--- src/rtl/seg7_scan_mux.sv ---
// seg7_scan_mux: multi-digit 7-segment scan driver.
// Latches N_DIGITS nibbles with per-digit blank/blink flags on a load strobe,
// then time-multiplexes them onto one shared segment bus with one-hot anode
// enables, a dark dead-time at the start of every slot, and hardware blink.
module seg7_scan_mux #(
  parameter int N_DIGITS     = 4,
  parameter int SCAN_DIV     = 50000,
  parameter int DEAD_CYC     = 2,
  parameter int BLINK_FRAMES = 100
) (
  input  logic                    clk,
  input  logic                    rst_n,
  input  logic                    load,
  input  logic [4*N_DIGITS-1:0]   digits_in,
  input  logic [N_DIGITS-1:0]     blank_in,
  input  logic [N_DIGITS-1:0]     blink_in,
  input  logic                    hex_mode,
  output logic [6:0]              seg,
  output logic [N_DIGITS-1:0]     an,
  output logic                    frame
);

  localparam int IDX_W = (N_DIGITS > 1) ? $clog2(N_DIGITS) : 1;
  localparam int PS_W  = (SCAN_DIV > 1) ? $clog2(SCAN_DIV) : 1;
  localparam int FC_W  = (BLINK_FRAMES > 1) ? $clog2(BLINK_FRAMES) : 1;

  localparam logic [PS_W-1:0]  PS_LAST  = PS_W'(SCAN_DIV - 1);
  localparam logic [PS_W-1:0]  PS_DEAD  = PS_W'(DEAD_CYC);
  localparam logic [IDX_W-1:0] IDX_LAST = IDX_W'(N_DIGITS - 1);
  localparam logic [FC_W-1:0]  FC_LAST  = FC_W'(BLINK_FRAMES - 1);

  // Scan timing state
  logic [PS_W-1:0]  prescaler_q, prescaler_d;
  logic [IDX_W-1:0] idx_q, idx_d;
  logic             frame_q, frame_d;
  logic [FC_W-1:0]  fcnt_q, fcnt_d;
  logic             phase_q, phase_d;   // 1 = blinking digits visible

  // Shadow copies of the display contents
  logic [4*N_DIGITS-1:0] digits_q, digits_d;
  logic [N_DIGITS-1:0]   blank_q, blank_d;
  logic [N_DIGITS-1:0]   blink_q, blink_d;

  // Registered pin drivers
  logic [6:0]          seg_q, seg_d;
  logic [N_DIGITS-1:0] an_q, an_d;

  // Per-slot selections from the shadow registers
  logic                tick;
  logic                wrap;
  logic [3:0]          cur_nib;
  logic                cur_blank;
  logic                cur_blink;
  logic [N_DIGITS-1:0] cur_onehot;
  logic                dark;

  // Nibble to segment pattern; values 10..15 only light up in hex mode.
  function automatic logic [6:0] decode(input logic [3:0] v, input logic hex);
    logic [6:0] s;
    case (v)
      4'h0: s = 7'b1111110;
      4'h1: s = 7'b0110000;
      4'h2: s = 7'b1101101;
      4'h3: s = 7'b1111001;
      4'h4: s = 7'b0110011;
      4'h5: s = 7'b1011011;
      4'h6: s = 7'b1011111;
      4'h7: s = 7'b1110000;
      4'h8: s = 7'b1111111;
      4'h9: s = 7'b1111011;
      4'hA: s = 7'b1110111;
      4'hB: s = 7'b0011111;
      4'hC: s = 7'b1001110;
      4'hD: s = 7'b0111101;
      4'hE: s = 7'b1001111;
      default: s = 7'b1000111;
    endcase
    if (!hex && (v > 4'd9)) begin
      s = 7'b0000000;
    end
    return s;
  endfunction

  // Select the current digit's nibble, flags and anode position
  always_comb begin
    cur_nib    = 4'h0;
    cur_blank  = 1'b0;
    cur_blink  = 1'b0;
    cur_onehot = '0;
    for (int k = 0; k < N_DIGITS; k++) begin
      if (idx_q == IDX_W'(k)) begin
        cur_nib       = digits_q[4*k +: 4];
        cur_blank     = blank_q[k];
        cur_blink     = blink_q[k];
        cur_onehot[k] = 1'b1;
      end
    end
  end

  // Next-state: prescaler, digit index, frame pulse, blink timing, shadow, outputs
  always_comb begin
    tick = (prescaler_q == PS_LAST);
    wrap = tick && (idx_q == IDX_LAST);

    prescaler_d = tick ? '0 : prescaler_q + 1'b1;

    idx_d = idx_q;
    if (tick) begin
      idx_d = wrap ? '0 : idx_q + 1'b1;
    end

    frame_d = wrap;

    // Blink phase flips once every BLINK_FRAMES completed scans
    fcnt_d  = fcnt_q;
    phase_d = phase_q;
    if (wrap) begin
      if (fcnt_q == FC_LAST) begin
        fcnt_d  = '0;
        phase_d = ~phase_q;
      end else begin
        fcnt_d = fcnt_q + 1'b1;
      end
    end

    // A load never touches scan position; coincident with tick the new data
    // is already in place for the following slot.
    digits_d = load ? digits_in : digits_q;
    blank_d  = load ? blank_in  : blank_q;
    blink_d  = load ? blink_in  : blink_q;

    // Outputs reflect the current prescaler/idx and appear one cycle later
    dark = (prescaler_q < PS_DEAD) || cur_blank || (cur_blink && !phase_q);
    if (dark) begin
      seg_d = 7'b0000000;
      an_d  = '0;
    end else begin
      seg_d = decode(cur_nib, hex_mode);
      an_d  = cur_onehot;
    end
  end

  // State and output registers; reset clears everything, blink starts visible
  always_ff @(posedge clk or negedge rst_n) begin
    if (!rst_n) begin
      prescaler_q <= '0;
      idx_q       <= '0;
      frame_q     <= 1'b0;
      fcnt_q      <= '0;
      phase_q     <= 1'b1;
      digits_q    <= '0;
      blank_q     <= '0;
      blink_q     <= '0;
      seg_q       <= 7'b0000000;
      an_q        <= '0;
    end else begin
      prescaler_q <= prescaler_d;
      idx_q       <= idx_d;
      frame_q     <= frame_d;
      fcnt_q      <= fcnt_d;
      phase_q     <= phase_d;
      digits_q    <= digits_d;
      blank_q     <= blank_d;
      blink_q     <= blink_d;
      seg_q       <= seg_d;
      an_q        <= an_d;
    end
  end

  assign seg   = seg_q;
  assign an    = an_q;
  assign frame = frame_q;

endmodule
--- config.mk ---
export PLATFORM = ihp-sg13g2
export DESIGN_NAME = seg7_scan_mux
export DESIGN_NICKNAME = d
export VERILOG_FILES = /design/src/rtl/seg7_scan_mux.sv
export SDC_FILE = /design/constraint.sdc
export NUM_CORES = 1
export LEC_CHECK = 0
export BUFFER_PORTS_ARGS = -buffer_cell sg13g2_buf_2
export CELL_PAD_IN_SITES_DETAIL_PLACEMENT = 1
export CELL_PAD_IN_SITES_GLOBAL_PLACEMENT = 1
export CORE_ASPECT_RATIO = 1.25
export CORE_MARGIN = 20
export CORE_UTILIZATION = 51
export DETAILED_ROUTE_END_ITERATION = 8
export PLACE_DENSITY_LB_ADDON = 0.1
export RECOVER_POWER = 25
export SETUP_SLACK_MARGIN = 0.1
export SYNTH_ARGS = -nofsm -noshare
export SYNTH_HDL_FRONTEND = slang
export SYNTH_SLANG_ARGS = --single-unit
--- constraint.sdc ---
create_clock -name clk -period 3.6 [get_ports clk]
set_clock_uncertainty 0.05 [all_clocks]
set_input_delay 0.36 -clock clk [delete_from_list [all_inputs] [get_ports clk]]
set_output_delay 0.36 -clock clk [all_outputs]
set_load 0.02 [all_outputs]
* After elaboration in Yosys (flattened, before gate mapping)
Memory sizes are Yosys's and may differ from the RTL's.
Cells that the tools add are included.
** Operators by class
- Reductions and logical operators :: 9
- Multiplexer cells :: 22
- Equal/unequal tests :: 5
- Bitwise operators :: 1
- Order comparisons :: 2
- Add/sub/neg operators :: 3
** Operator list (number)
- 2-to-1 mux 7 bit :: 3
- 2-to-1 mux 4 bit :: 5
- adder 16 x 1 -> 16 bit (second input constant) :: 1
- equality test 16 bit (second input constant) :: 1
- less-than comparator 16 x 2 -> 1 bit (second input constant) :: 1
- 2-to-1 mux 16 bit :: 1
- 2-to-1 mux 1 bit :: 12
- adder 7 x 1 -> 7 bit (second input constant) :: 1
- equality test 7 bit (second input constant) :: 1
- equality test 2 bit (second input constant) :: 2
- > comparator 4 bit (second input constant) :: 1
- logical AND 1 bit :: 3
- adder 2 x 1 -> 2 bit (second input constant) :: 1
- equality test 2 x 1 -> 1 bit (second input constant) :: 1
- zero test 1 bit :: 2
- zero test 2 bit :: 1
- logical OR 1 bit :: 2
- 2-to-1 mux 2 bit :: 1
- AND reduction 2 bit :: 1
- inverter 1 bit :: 1
** Word-level totals
- Word-level logic and storage cells :: 53
- Bits of input ports :: 28
- Output and inout bits :: 12
- Flip-flop bits (word level) :: 62
- Bits in read-only memories :: 112
- Memories kept :: 1
** Memories
- (name not given) :: depth 16, width 7, read ports 1, clocked after Yosys merged registers in 0, write ports 0, line 60 : case (v)

* Longest topological paths before layout
Gate-level depths: netlist (run 1).
- Word-level depth :: 9
- Mapped depth :: 8
- Depth with buffers taken out :: 5

* Worst setup path before layout (run 1)
No wires, ideal clock.
- Path kind :: register to register
- From :: register prescaler_q[1]
- To :: register prescaler_q[13]
- Data required time :: 3.427 ns
- Arrival :: 1.030 ns
- Buffers on the path :: 0
- Library setup time :: 0.123 ns
- Cell stages (with the launch flop) :: 6
- Slack :: 2.397 ns
- Clock period less this slack :: 1.203 ns
- Cell sequence :: dfrbpq_1 > and4_2 > nand4_1 > nor2_2 > nand4_1 > xnor2_1
** Between the ends
- Longest elaborated chain between the ends :: 2
- Elaborated cells between the ends (all ways) :: 3
- Classes of those cells :: add/sub: 1; eq/ne: 1; mux: 1
** Ends and longest elaborated chain
- from (decl) :: line 33 : logic [PS_W-1:0] prescaler_q, prescaler_d;
- from (signal assigned) :: line 157 : prescaler_q <= prescaler_d;
- adder 16 x 1 -> 16 bit / equality test 16 bit (equally long branches) :: line 105, 102
- 2-to-1 mux 16 bit (*) :: line 105 : prescaler_d = tick ? '0 : prescaler_q + 1'b1;
- net prescaler_d[13] :: line 33
The timed path passes the listed nets; every way through them passes the cells marked *.
A chain may end at the register's enable or synchronous reset.

* Worst setup path in the final report (run 1)
- From :: register idx_q[0]
- To :: register seg_q[5], in the netlist seg[5]
** Between the ends
- Longest elaborated chain between the ends :: 9
- Elaborated cells between the ends (all ways) :: 24
- Classes of those cells :: order compare: 1; eq/ne: 3; mux: 14; reduce/logical: 5; memory: 1
** Ends and longest elaborated chain
- from (decl) :: line 34 : logic [IDX_W-1:0] idx_q, idx_d;
- from (signal assigned) :: line 158 : idx_q <= idx_d;
- zero test 2 bit :: line 91 : if (idx_q == IDX_W'(k)) begin
- 2-to-1 mux 4 bit (4 in a row) :: line 91
- > comparator 4 bit :: line 78 : if (!hex && (v > 4'd9)) begin
- logical AND 1 bit :: line 78
- 2-to-1 mux 7 bit :: line 78
- 2-to-1 mux 7 bit (*) :: line 134 : if (dark) begin
- net seg_d[5] :: line 45 : logic [6:0] seg_q, seg_d;
- to (signal assigned) :: line 165 : seg_q <= seg_d;
- to (decl) :: line 45
Marks and branches as above.

==> flow_metrics.env, run 1 <==
export IMPL_syn_area_per_cell_sq_um=21.8
export IMPL_ys_ff_latch=62
export IMPL_worst_pin_slew_ns=0.316
export IMPL_cts_sinks=62
export IMPL_cts_buffers=17
export IMPL_synth_top_cell_by_area="dfrbpq_1"
export IMPL_critical_path_max_stage_delay_ns=0.39
export IMPL_die_area_sq_um=19900
export IMPL_via_per_inst=6.35
export IMPL_max_cap_viol_count=0
export IMPL_rr_worst_depth=6
export IMPL_r2r_start="idx_q[0]"
export IMPL_reg2reg_to="seg[5]"
export IMPL_start_util_pct=52.7
export IMPL_placed_cells=285
export IMPL_power_mw=1.59
export IMPL_synth_top_area_share_pct=58.6
export IMPL_fin_nets=332
export IMPL_slew_headroom_pct=87.4
export IMPL_p_int_mw=1.35
export IMPL_outcome="complete, but fails checks"
export IMPL_yosysSeqAreaShare_pct=58.6
export IMPL_leakagePower_nw=256
export IMPL_clkTransAtPathRegs_ns=0.03
export IMPL_cts_tree="done"
export IMPL_grt_pass1_wl_um=13700
export IMPL_power_density_nw_per_um2=267
export IMPL_hold_violations=0
export IMPL_postCtsResizedCells=0
export IMPL_synthCells=238
export IMPL_synth_compound_area_share_pct=3.39
export IMPL_ff2ff_setup_slack_ns=2.09
export IMPL_grt_antenna_before_repair=0
export IMPL_worstHoldPathType="in2reg"
export IMPL_sw_frac_of_total_pct=15.4
export IMPL_diodes=0
export IMPL_cp_max_fo=8
export IMPL_io_pins=40
export IMPL_instances_no_fill=304
export IMPL_post_cts_setup_buffer_count=0
export IMPL_p_comb_share_pct=5.9
export IMPL_die_h_um=153
export IMPL_clk_path_buf_depth=2
export IMPL_crit_slowest_cell="mux4_1"
export IMPL_cp_endpoint="seg[5]"
export IMPL_tap_cell_count=0
export IMPL_cp_cell_sequence="buf_1 -> mux4_1 -> nor2_1 -> nor3_1 -> or3_1 -> a221oi_1"
export IMPL_switchingPower_mw=0.245
export IMPL_gr_usage_all_layers_pct=6.31
export IMPL_yosys_top_cells_area="dfrbpq_1, mux2_1, xnor2_1, mux4_1, nand2_1"
export IMPL_criticalPathCategory="reg2reg"
export IMPL_critPathLaunchType="flop"
export IMPL_grt_pass1_vias=2135
export IMPL_fin_tns_setup_ns=0
export IMPL_power_frac_clock_pct=32.6
export IMPL_clkLatencyLatePin_ns=0.33
export IMPL_drtAntennaViolNets=0
export IMPL_die_x_um=130
export IMPL_synthesis_nets=266
export IMPL_endpoint_kind="flop"
export IMPL_core_area_sq_um=9840
export IMPL_power_frac_seq_pct=61.4
export IMPL_area_growth_pct=14.9
export IMPL_setup_viol=0
export IMPL_worstSetupStartpoint="idx_q[0]"
export IMPL_place_gp_congestion=0.523
export IMPL_post_dp_hpwl_um=6380
export IMPL_violations="max-fanout violations"
export IMPL_holdBufCountCts=0
export IMPL_drt_initial_drc_count=85
export IMPL_num_vias=1930
export IMPL_synth_simple_gate_area_share_pct=14.8
export IMPL_firstDrtPassIters=4
export IMPL_worstPathRequired_ns=3.73
export IMPL_slew_viol_final=0
export IMPL_synth_comb_area_leader="simple AND/OR/NAND/NOR gates"
export IMPL_finalCritPeriodShare_pct=42.0
export IMPL_synth_mux_area_share_pct=13.5
export IMPL_arrival_ns=1.64
export IMPL_min_period_ns=1.51
export IMPL_drv_fanout=1
export IMPL_port_buffers=39
export IMPL_grt_start_max_net_pins=17
export IMPL_detail_route_wl_per_cell_um=27.4
export IMPL_drt_total_wl_um=8340
export IMPL_yosys_area_share_xor_xnor_pct=6.44
export IMPL_syn_area_sq_um=5190
export IMPL_yosys_warnings=1
export IMPL_max_freq_mhz=662
export IMPL_ys_dominant_reg_cell="dfrbpq_1"
export IMPL_rsz0062_at_grt="no"
export IMPL_ir_worst_vdd_mv=2.77
export IMPL_h_tree_depth=4
export IMPL_ys_types=30
export IMPL_drc=0
export IMPL_cts_root_buf="buf_4"
export IMPL_grt_overflow=0
export IMPL_drive_gt1_share_pct=19.7
export IMPL_rows=29
[per-stage QoR]
step | util (%) | hold slack (ns) | area (sq um) | setup WS [ns]
4_1_cts | 60.6 | 0.155 | 5960 | 2.08
3_3_place_gp | 56.5 | 0.230 | 5560 | 2.15
5_1_grt | 60.6 | 0.142 | 5960 | 1.98
2_1_floorplan | - | 0.200 | 5190 | 2.40
3_5_place_dp | 56.5 | 0.223 | 5560 | 2.07
6_report | 60.6 | 0.168 | 5960 | 2.09
[power groups by stage]
stage	combinational (mW)	clock [mW]	sequential, mW
finish	0.0948	0.520	0.979
global route	0.104	0.560	0.982
CTS	0.0968	0.531	0.979
detailed placement	0.0958	0	0.987
global placement	0.0937	0	0.987
floorplan	0.0491	0	0.990
[how the worst min path moves through the flow]
stage                   end  cells after the start  slack [ns]     startpoint
4_1_cts        digits_q[11]                      2        0.15  digits_in[11]
3_5_place_dp      fcnt_q[1]                      1        0.22      fcnt_q[1]
6_report       digits_q[11]                      2        0.17  digits_in[11]
3_3_place_gp      fcnt_q[1]                      1        0.23      fcnt_q[1]
5_1_grt        digits_q[11]                      2        0.14  digits_in[11]
2_1_floorplan         an[2]                      1        0.20     blank_q[2]
[metal layers]
metal | up-vias | track usage, % | part of all wire [%] | routed length [um]
Metal5 | - | 0 | 0 | 0
Metal3 | 17 | 9.36 | 42 | 3470
Metal2 | 889 | 16.9 | 58 | 4820
Metal1 | 1024 | - | - | -
Metal4 | 0 | 0 | 0.64 | 53
[cell usage after synthesis, types with 2 or more instances]
cell type and n:
xnor2_1 15, buf_2 3, nor3_1 6, nand3_1 13, nor2_2 2, mux2_1 28
inv_1 12, and2_1 3, nand4_1 6, nand2_1 17, buf_1 5, nor4_1 9
a21o_1 4, a221oi_1 3, nor3_2 2, buf_8 2, xor2_1 8, mux4_1 5
o21ai_1 4, dfrbpq_1 62, a21oi_1 5, nor2_1 16
[cells in the final DEF (no fill, tap or decap), types with 6 or more instances in the layout]
| cell | instances |
|---|---|
| dfrbpq_1 | 62 |
| nand4_1 | 6 |
| nor4_1 | 9 |
| nand3_1 | 13 |
| xor2_1 | 8 |
| nand2_1 | 17 |
| buf_2 | 37 |
| inv_1 | 14 |
| xnor2_1 | 15 |
| mux2_1 | 28 |
| buf_8 | 16 |
| nor2_1 | 16 |
| nor3_1 | 6 |
| buf_1 | 20 |
[layout make-up]
type                    count  area (sq um)
fillers                   574          3880
flip-flops and latches     62          3040
multi-input cells         154          1970
repair buffers             57           481
clock buffers              17           392
inverters                  12          65.3
clock inverters             2          10.9
[logic make-up after synthesis]
family | Yosys count
compound gates | 16
flops | 62
xor+xnor | 23
simple gates | 82
buf+inv | 22
mux | 33
[state kept, by name, indices dropped and copies added, names as in the netlist]
signal,count
frame,1
an,4
prescaler_q,16
blink_q,4
digits_q,16
idx_q,2
seg,7
blank_q,4
phase_q,1
fcnt_q,7
[worst max-delay path, delay by kind of cell, from the launching register on]
kind,cells,cell delay [ns]
compound gates,1,0.12
flops,1,0.22
mux,1,0.39
simple gates,3,0.34
buf+inv,1,0.23
No activity file was read; power rests on OpenSTA's default activity.
==> inputs of run 2 (changes only) <==
CORE_UTILIZATION = 48   (was 51)
clock period = 1.41 ns   (was 3.6 ns; I/O delays follow)
==> run 2 against run 1 <==
The flow still finishes with violations (max-fanout violations). Clock-buffer cell count did not move. Global-route usage up 0.28 points. Utilization grew 2.0 points. Critical path depth fell by 2. Sequential share of layout area is 4.7 points lower. Cell count grew 14%. Final area grew 10%. Total power increased to 2.6 times the previous value. Maximum frequency rose by 22%. Critical path type unchanged.
==> flow_metrics.env, run 2 (synthesized netlist as in run 1, its figures left out) <==
export IMPL_outcome="complete, but fails checks"
export IMPL_violations="max-fanout violations"
export IMPL_leakagePower_nw=265
export IMPL_place_gp_congestion=0.512
export IMPL_wl_metal3_um=3650
export IMPL_endpoint_kind="flop"
export IMPL_p_comb_share_pct=7.2
export IMPL_power_frac_seq_pct=60.7
export IMPL_arrival_ns=1.38
export IMPL_regArea_sq_um=3040
export IMPL_firstDrtPassIters=4
export IMPL_fin_nets=376
export IMPL_drv_fanout=1
export IMPL_io_pins=40
export IMPL_setup_ws_ns=0.168
export IMPL_area_growth_pct=26.8
export IMPL_min_period_ns=1.24
export IMPL_worstHoldPathType="in2reg"
export IMPL_multi_input_area_sq_um=1980
export IMPL_placed_area_sq_um=5690
export IMPL_via_per_inst=5.89
export IMPL_final_common_cell="dfrbpq_1"
export IMPL_detail_route_wl_per_cell_um=26.2
export IMPL_p_int_mw=3.49
export IMPL_power_density_nw_per_um2=626
export IMPL_fillers=610
export IMPL_pre_cts_ws_ns=0.0490
export IMPL_holdWs_ns=0.0945
export IMPL_setup_viol=0
export IMPL_finalCritPeriodShare_pct=88.1
export IMPL_clkLatencyLatePin_ns=0.33
export IMPL_cp_max_fo=4
export IMPL_layout_common_cells="dfrbpq_1, buf_2, buf_1"
export IMPL_critPathLaunchType="flop"
export IMPL_cts_tree="done"
export IMPL_sw_frac_of_total_pct=15.2
export IMPL_drtAntennaViolNets=0
export IMPL_worstPathRequired_ns=1.55
export IMPL_grt_start_max_net_pins=17
export IMPL_grt_pass1_wl_um=14700
export IMPL_cts_sinks=62
export IMPL_max_freq_mhz=805
export IMPL_reg_top3="digits_q: 16 flops, prescaler_q: 16 flops"
export IMPL_switchingPower_mw=0.627
export IMPL_cts_buffers=17
export IMPL_start_util_pct=49.4
export IMPL_diodes=0
export IMPL_h_tree_depth=4
export IMPL_max_cap_viol_count=0
export IMPL_clkTransAtPathRegs_ns=0.03
export IMPL_num_vias=2048
export IMPL_core_area_sq_um=10500
export IMPL_grt_antenna_before_repair=0
export IMPL_criticalPathCategory="reg2reg"
export IMPL_dr_wl_metal4_um=76
export IMPL_cts_root_buf="buf_4"
export IMPL_slew_headroom_pct=89.4
export IMPL_top_layer="Metal5"
export IMPL_drc=0
export IMPL_grt_overflow=0
export IMPL_drt_initial_drc_count=83
export IMPL_die_x_um=133
export IMPL_rows=30
export IMPL_fin_tns_setup_ns=0
export IMPL_port_buffers=39
export IMPL_post_dp_hpwl_um=6510
export IMPL_power_frac_clock_pct=32.1
export IMPL_hold_violations=0
export IMPL_die_h_um=156
export IMPL_drt_metal2_wl_um=5350
export IMPL_drive_gt1_share_pct=21.0
export IMPL_ir_worst_vdd_mv=4.04
export IMPL_drt_total_wl_um=9110
export IMPL_tap_cell_count=0
export IMPL_finish_instance_area_sq_um=6580
export IMPL_gr_usage_all_layers_pct=6.59
export IMPL_slew_viol_final=0
export IMPL_clk_path_buf_depth=2
export IMPL_grt_pass1_vias=2262
export IMPL_rsz0062_at_grt="no"
export IMPL_worst_pin_slew_ns=0.267
export IMPL_die_area_sq_um=20800
export IMPL_power_mw=4.12
run 2: cell count changes in the layout (fill, tap and decap cells not counted), sizes merged:
cell         delta
dlygate4sd3    +25
buf            +19
run 2: stage by stage:
stage          cells  utilization (%)
2_1_floorplan    238                -
3_3_place_gp     299             54.2
3_5_place_dp     299             54.2
4_1_cts          345             62.4
5_1_grt          348             62.6
6_report         348             62.6
run 2: final timing paths:
| check | start | to | slack, ns | cells after the start |
|---|---|---|---|---|
| worst min register to register | phase_q | phase_q | 0.24 | 1 |
| max in group asynchronous | rst_n | prescaler_q[14] | 0.34 | 4 |
| min in group asynchronous | rst_n | digits_q[0] | 0.42 | 2 |
| worst min-delay path | load | digits_q[9] | 0.09 | 2 |
| worst max register to register | prescaler_q[12] | fcnt_q[0] | 0.17 | 4 |
| worst max-delay path | prescaler_q[12] | fcnt_q[0] | 0.17 | 4 |
run 2: worst max-delay path: stages, from the launching register on:
cell and delay, ns:
dfrbpq_1 0.21, nor4_2 0.25, nand3_1 0.12, nor4_1 0.28, xor2_1 0.19
run 2: layout make-up:
type	instances	area share (%)
Clock buffer	17	5.96
Inverter	12	0.993
Multi-Input combinational cell	154	30.1
Sequential cell	62	46.2
Clock inverter	2	0.165
Timing Repair Buffer	101	16.5
run 2: what timing repair did:
action | in CTS | in global routing
endpoints found under the setup margin | 9 | 18
resized for setup | 5 | 5
pin swaps | 1 | 6
hold endpoints to repair | 26 | 0
hold buffers | 25 | 0
setup buffers | 2 | 3
run 2: power groups by stage:
stage | sequential (mW) | combinational, mW | clock (mW)
floorplan | 2.53 | 0.125 | 0
global placement | 2.52 | 0.245 | 0
detailed placement | 2.52 | 0.251 | 0
CTS | 2.50 | 0.298 | 1.35
global route | 2.51 | 0.324 | 1.42
finish | 2.50 | 0.296 | 1.32
run 2: per-layer routing:
layer | vias up | global-route usage [%]
Metal4 | 5 | 0
Metal3 | 24 | 9.30
Metal1 | 1114 | -
Metal2 | 905 | 18.3
Metal5 | - | 0
==> inputs of run 3 (changes only) <==
clock period = 1.31 ns   (was 1.41 ns; I/O delays follow)
==> run 3 against run 2 <==
Highest routed layer is now Metal4. Die area unchanged. Utilization grew 4.9 points. Total power increased by 9.1%. Critical path depth rose by 2. Register-to-register slack worse by 0.18 ns. Global-route usage is 0.26 points higher. Sequential share of layout area shrank 3.1 points. Flip-flop and latch count unchanged. Non-clock buffer count grew 38. Cell count increased by 11%. Maximum frequency decreased by 6.1%. The run ends with max-fanout violations, negative setup slack unresolved. Largest power group unchanged.
==> flow_metrics.env, run 3 (synthesized netlist as in run 1, its figures left out) <==
export IMPL_outcome="complete, but fails checks"
export IMPL_violations="max-fanout violations, negative setup slack"
export IMPL_layout_common_cells="buf_1, dfrbpq_1, buf_2"
export IMPL_grt_pass1_wl_um=15400
export IMPL_reg_top3="digits_q: 16 flops, prescaler_q: 16 flops"
export IMPL_ir_worst_vdd_mv=8.05
export IMPL_grt_antenna_before_repair=0
export IMPL_detail_route_wl_per_cell_um=28.1
export IMPL_wl_metal3_um=4150
export IMPL_drive_gt1_share_pct=28.2
export IMPL_worst_pin_slew_ns=0.244
export IMPL_rsz0062_at_grt="yes"
export IMPL_placed_area_sq_um=5760
export IMPL_endpoint_kind="flop"
export IMPL_rows=30
export IMPL_die_area_sq_um=20800
export IMPL_slew_headroom_pct=90.3
export IMPL_fin_tns_setup_ns=-0.0129
export IMPL_critical_path_max_stage_delay_ns=0.29
export IMPL_critPathLaunchType="flop"
export IMPL_clk_path_buf_depth=2
export IMPL_gr_usage_all_layers_pct=6.85
export IMPL_drc=0
export IMPL_h_tree_depth=4
export IMPL_place_gp_congestion=0.519
export IMPL_power_density_nw_per_um2=633
export IMPL_clkLatencyLatePin_ns=0.33
export IMPL_worstHoldPathType="in2reg"
export IMPL_die_h_um=156
export IMPL_crit_slowest_cell="or4_1"
export IMPL_holdWs_ns=0.133
export IMPL_setup_viol=1
export IMPL_drt_initial_drc_count=143
export IMPL_worstPathRequired_ns=1.47
export IMPL_io_pins=40
export IMPL_drv_fanout=1
export IMPL_diodes=0
export IMPL_post_dp_hpwl_um=6770
export IMPL_area_growth_pct=36.7
export IMPL_dr_wl_metal4_um=266
export IMPL_power_mw=4.49
export IMPL_final_common_cell="buf_1"
export IMPL_drt_total_wl_um=10900
export IMPL_port_buffers=39
export IMPL_max_cap_viol_count=0
export IMPL_cp_buffers_inverters=1
export IMPL_cts_buffers=17
export IMPL_tap_cell_count=0
export IMPL_top_layer="Metal4"
export IMPL_cp_max_fo=4
export IMPL_finish_instance_area_sq_um=7090
export IMPL_via_per_inst=5.95
export IMPL_clkTransAtPathRegs_ns=0.03
export IMPL_core_area_sq_um=10500
export IMPL_hold_violations=0
export IMPL_grt_overflow=0
export IMPL_arrival_ns=1.48
export IMPL_drt_metal2_wl_um=6450
export IMPL_start_util_pct=49.4
export IMPL_criticalPathCategory="reg2reg"
export IMPL_die_x_um=133
export IMPL_grt_pass1_vias=2353
export IMPL_crit_family="simple AND/OR/NAND/NOR gates"
export IMPL_leakagePower_nw=234
export IMPL_max_freq_mhz=756
export IMPL_fillers=600
export IMPL_ff2ff_setup_slack_ns=-0.01
export IMPL_grt_start_max_net_pins=17
export IMPL_finalCritPeriodShare_pct=101
export IMPL_drtAntennaViolNets=0
export IMPL_cp_cell_sequence="nand3_1 -> or4_1 -> buf_1 -> nor2_2 -> nand4_1 -> xnor2_1"
export IMPL_num_vias=2297
export IMPL_fin_nets=414
export IMPL_min_period_ns=1.32
export IMPL_cts_sinks=62
export IMPL_slew_viol_final=0
export IMPL_cts_root_buf="buf_4"
export IMPL_setup_ws_ns=-0.0129
export IMPL_firstDrtPassIters=4
export IMPL_cts_tree="done"
[run 3: cell count changes in the layout (fill, tap and decap cells not counted), moves of 4 or more]
| cell | change |
|---|---|
| buf_1 | +30 |
| nor2_2 | +9 |
| buf_8 | +4 |
| dfrbpq_1 | -8 |
| nor3_2 | +5 |
| buf_2 | +4 |
| nor3_1 | -5 |
| dfrbpq_2 | +8 |
| nor2_1 | -9 |
[run 3: final timing paths]
path,endpoint,cells after the start,start
worst max-delay path,fcnt_q[1],6,prescaler_q[14]
worst min-delay path,seg[0],4,hex_mode
worst max register to register,fcnt_q[1],6,prescaler_q[14]
worst min register to register,fcnt_q[0],1,fcnt_q[0]
max in group asynchronous,blink_q[2],4,rst_n
min in group asynchronous,seg[0],2,rst_n
[run 3: where the power goes]
part / total (mW) / internal, mW / switching (mW)
logic: 0.352 / 0.193 / 0.159
registers: 2.69 / 2.66 / 0.0333
clock network: 1.45 / 0.924 / 0.525
[run 3: timing repair]
item | 4_1_cts | 5_1_grt
pin swaps | 11 | 28
endpoints found under the hold margin | 25 | 2
setup buffers | 15 | 19
setup endpoints to repair | 23 | 25
gates resized for setup | 10 | 40
hold buffers | 25 | 1
[run 3: final cells by class]
| class | instances | area, sq um | area share, % |
|---|---|---|---|
| clock buffer | 17 | 392 | 5.53 |
| inverter | 12 | 67.1 | 0.947 |
| sequential | 62 | 3060 | 43.1 |
| timing repair buffer | 139 | 1470 | 20.7 |
| multi-input combinational | 154 | 2100 | 29.6 |
| clock inverter | 2 | 10.9 | 0.153 |
[run 3: tightest hold or removal path, stage by stage]
cell and delay [ns]:
buf_2 0.06, nor3_2 0.08, or3_2 0.16, nor3_2 0.05
[run 3: routing by layer]
metal	vias up	track usage [%]
Metal4	0	0
Metal2	1063	19.0
Metal3	45	9.64
Metal1	1189	-
Metal5	-	0
[run 3: metrics by stage]
| stage | util, % | worst slack [ns] | instances |
|---|---|---|---|
| after detailed placement | 54.9 | 0.00956 | 307 |
| after floorplan | - | 0.107 | 238 |
| after CTS | 64.1 | 0.0594 | 366 |
| final | 67.5 | -0.0129 | 386 |
| after global placement | 54.9 | 0.0584 | 307 |
| after global routing | 67.5 | -0.0767 | 386 |
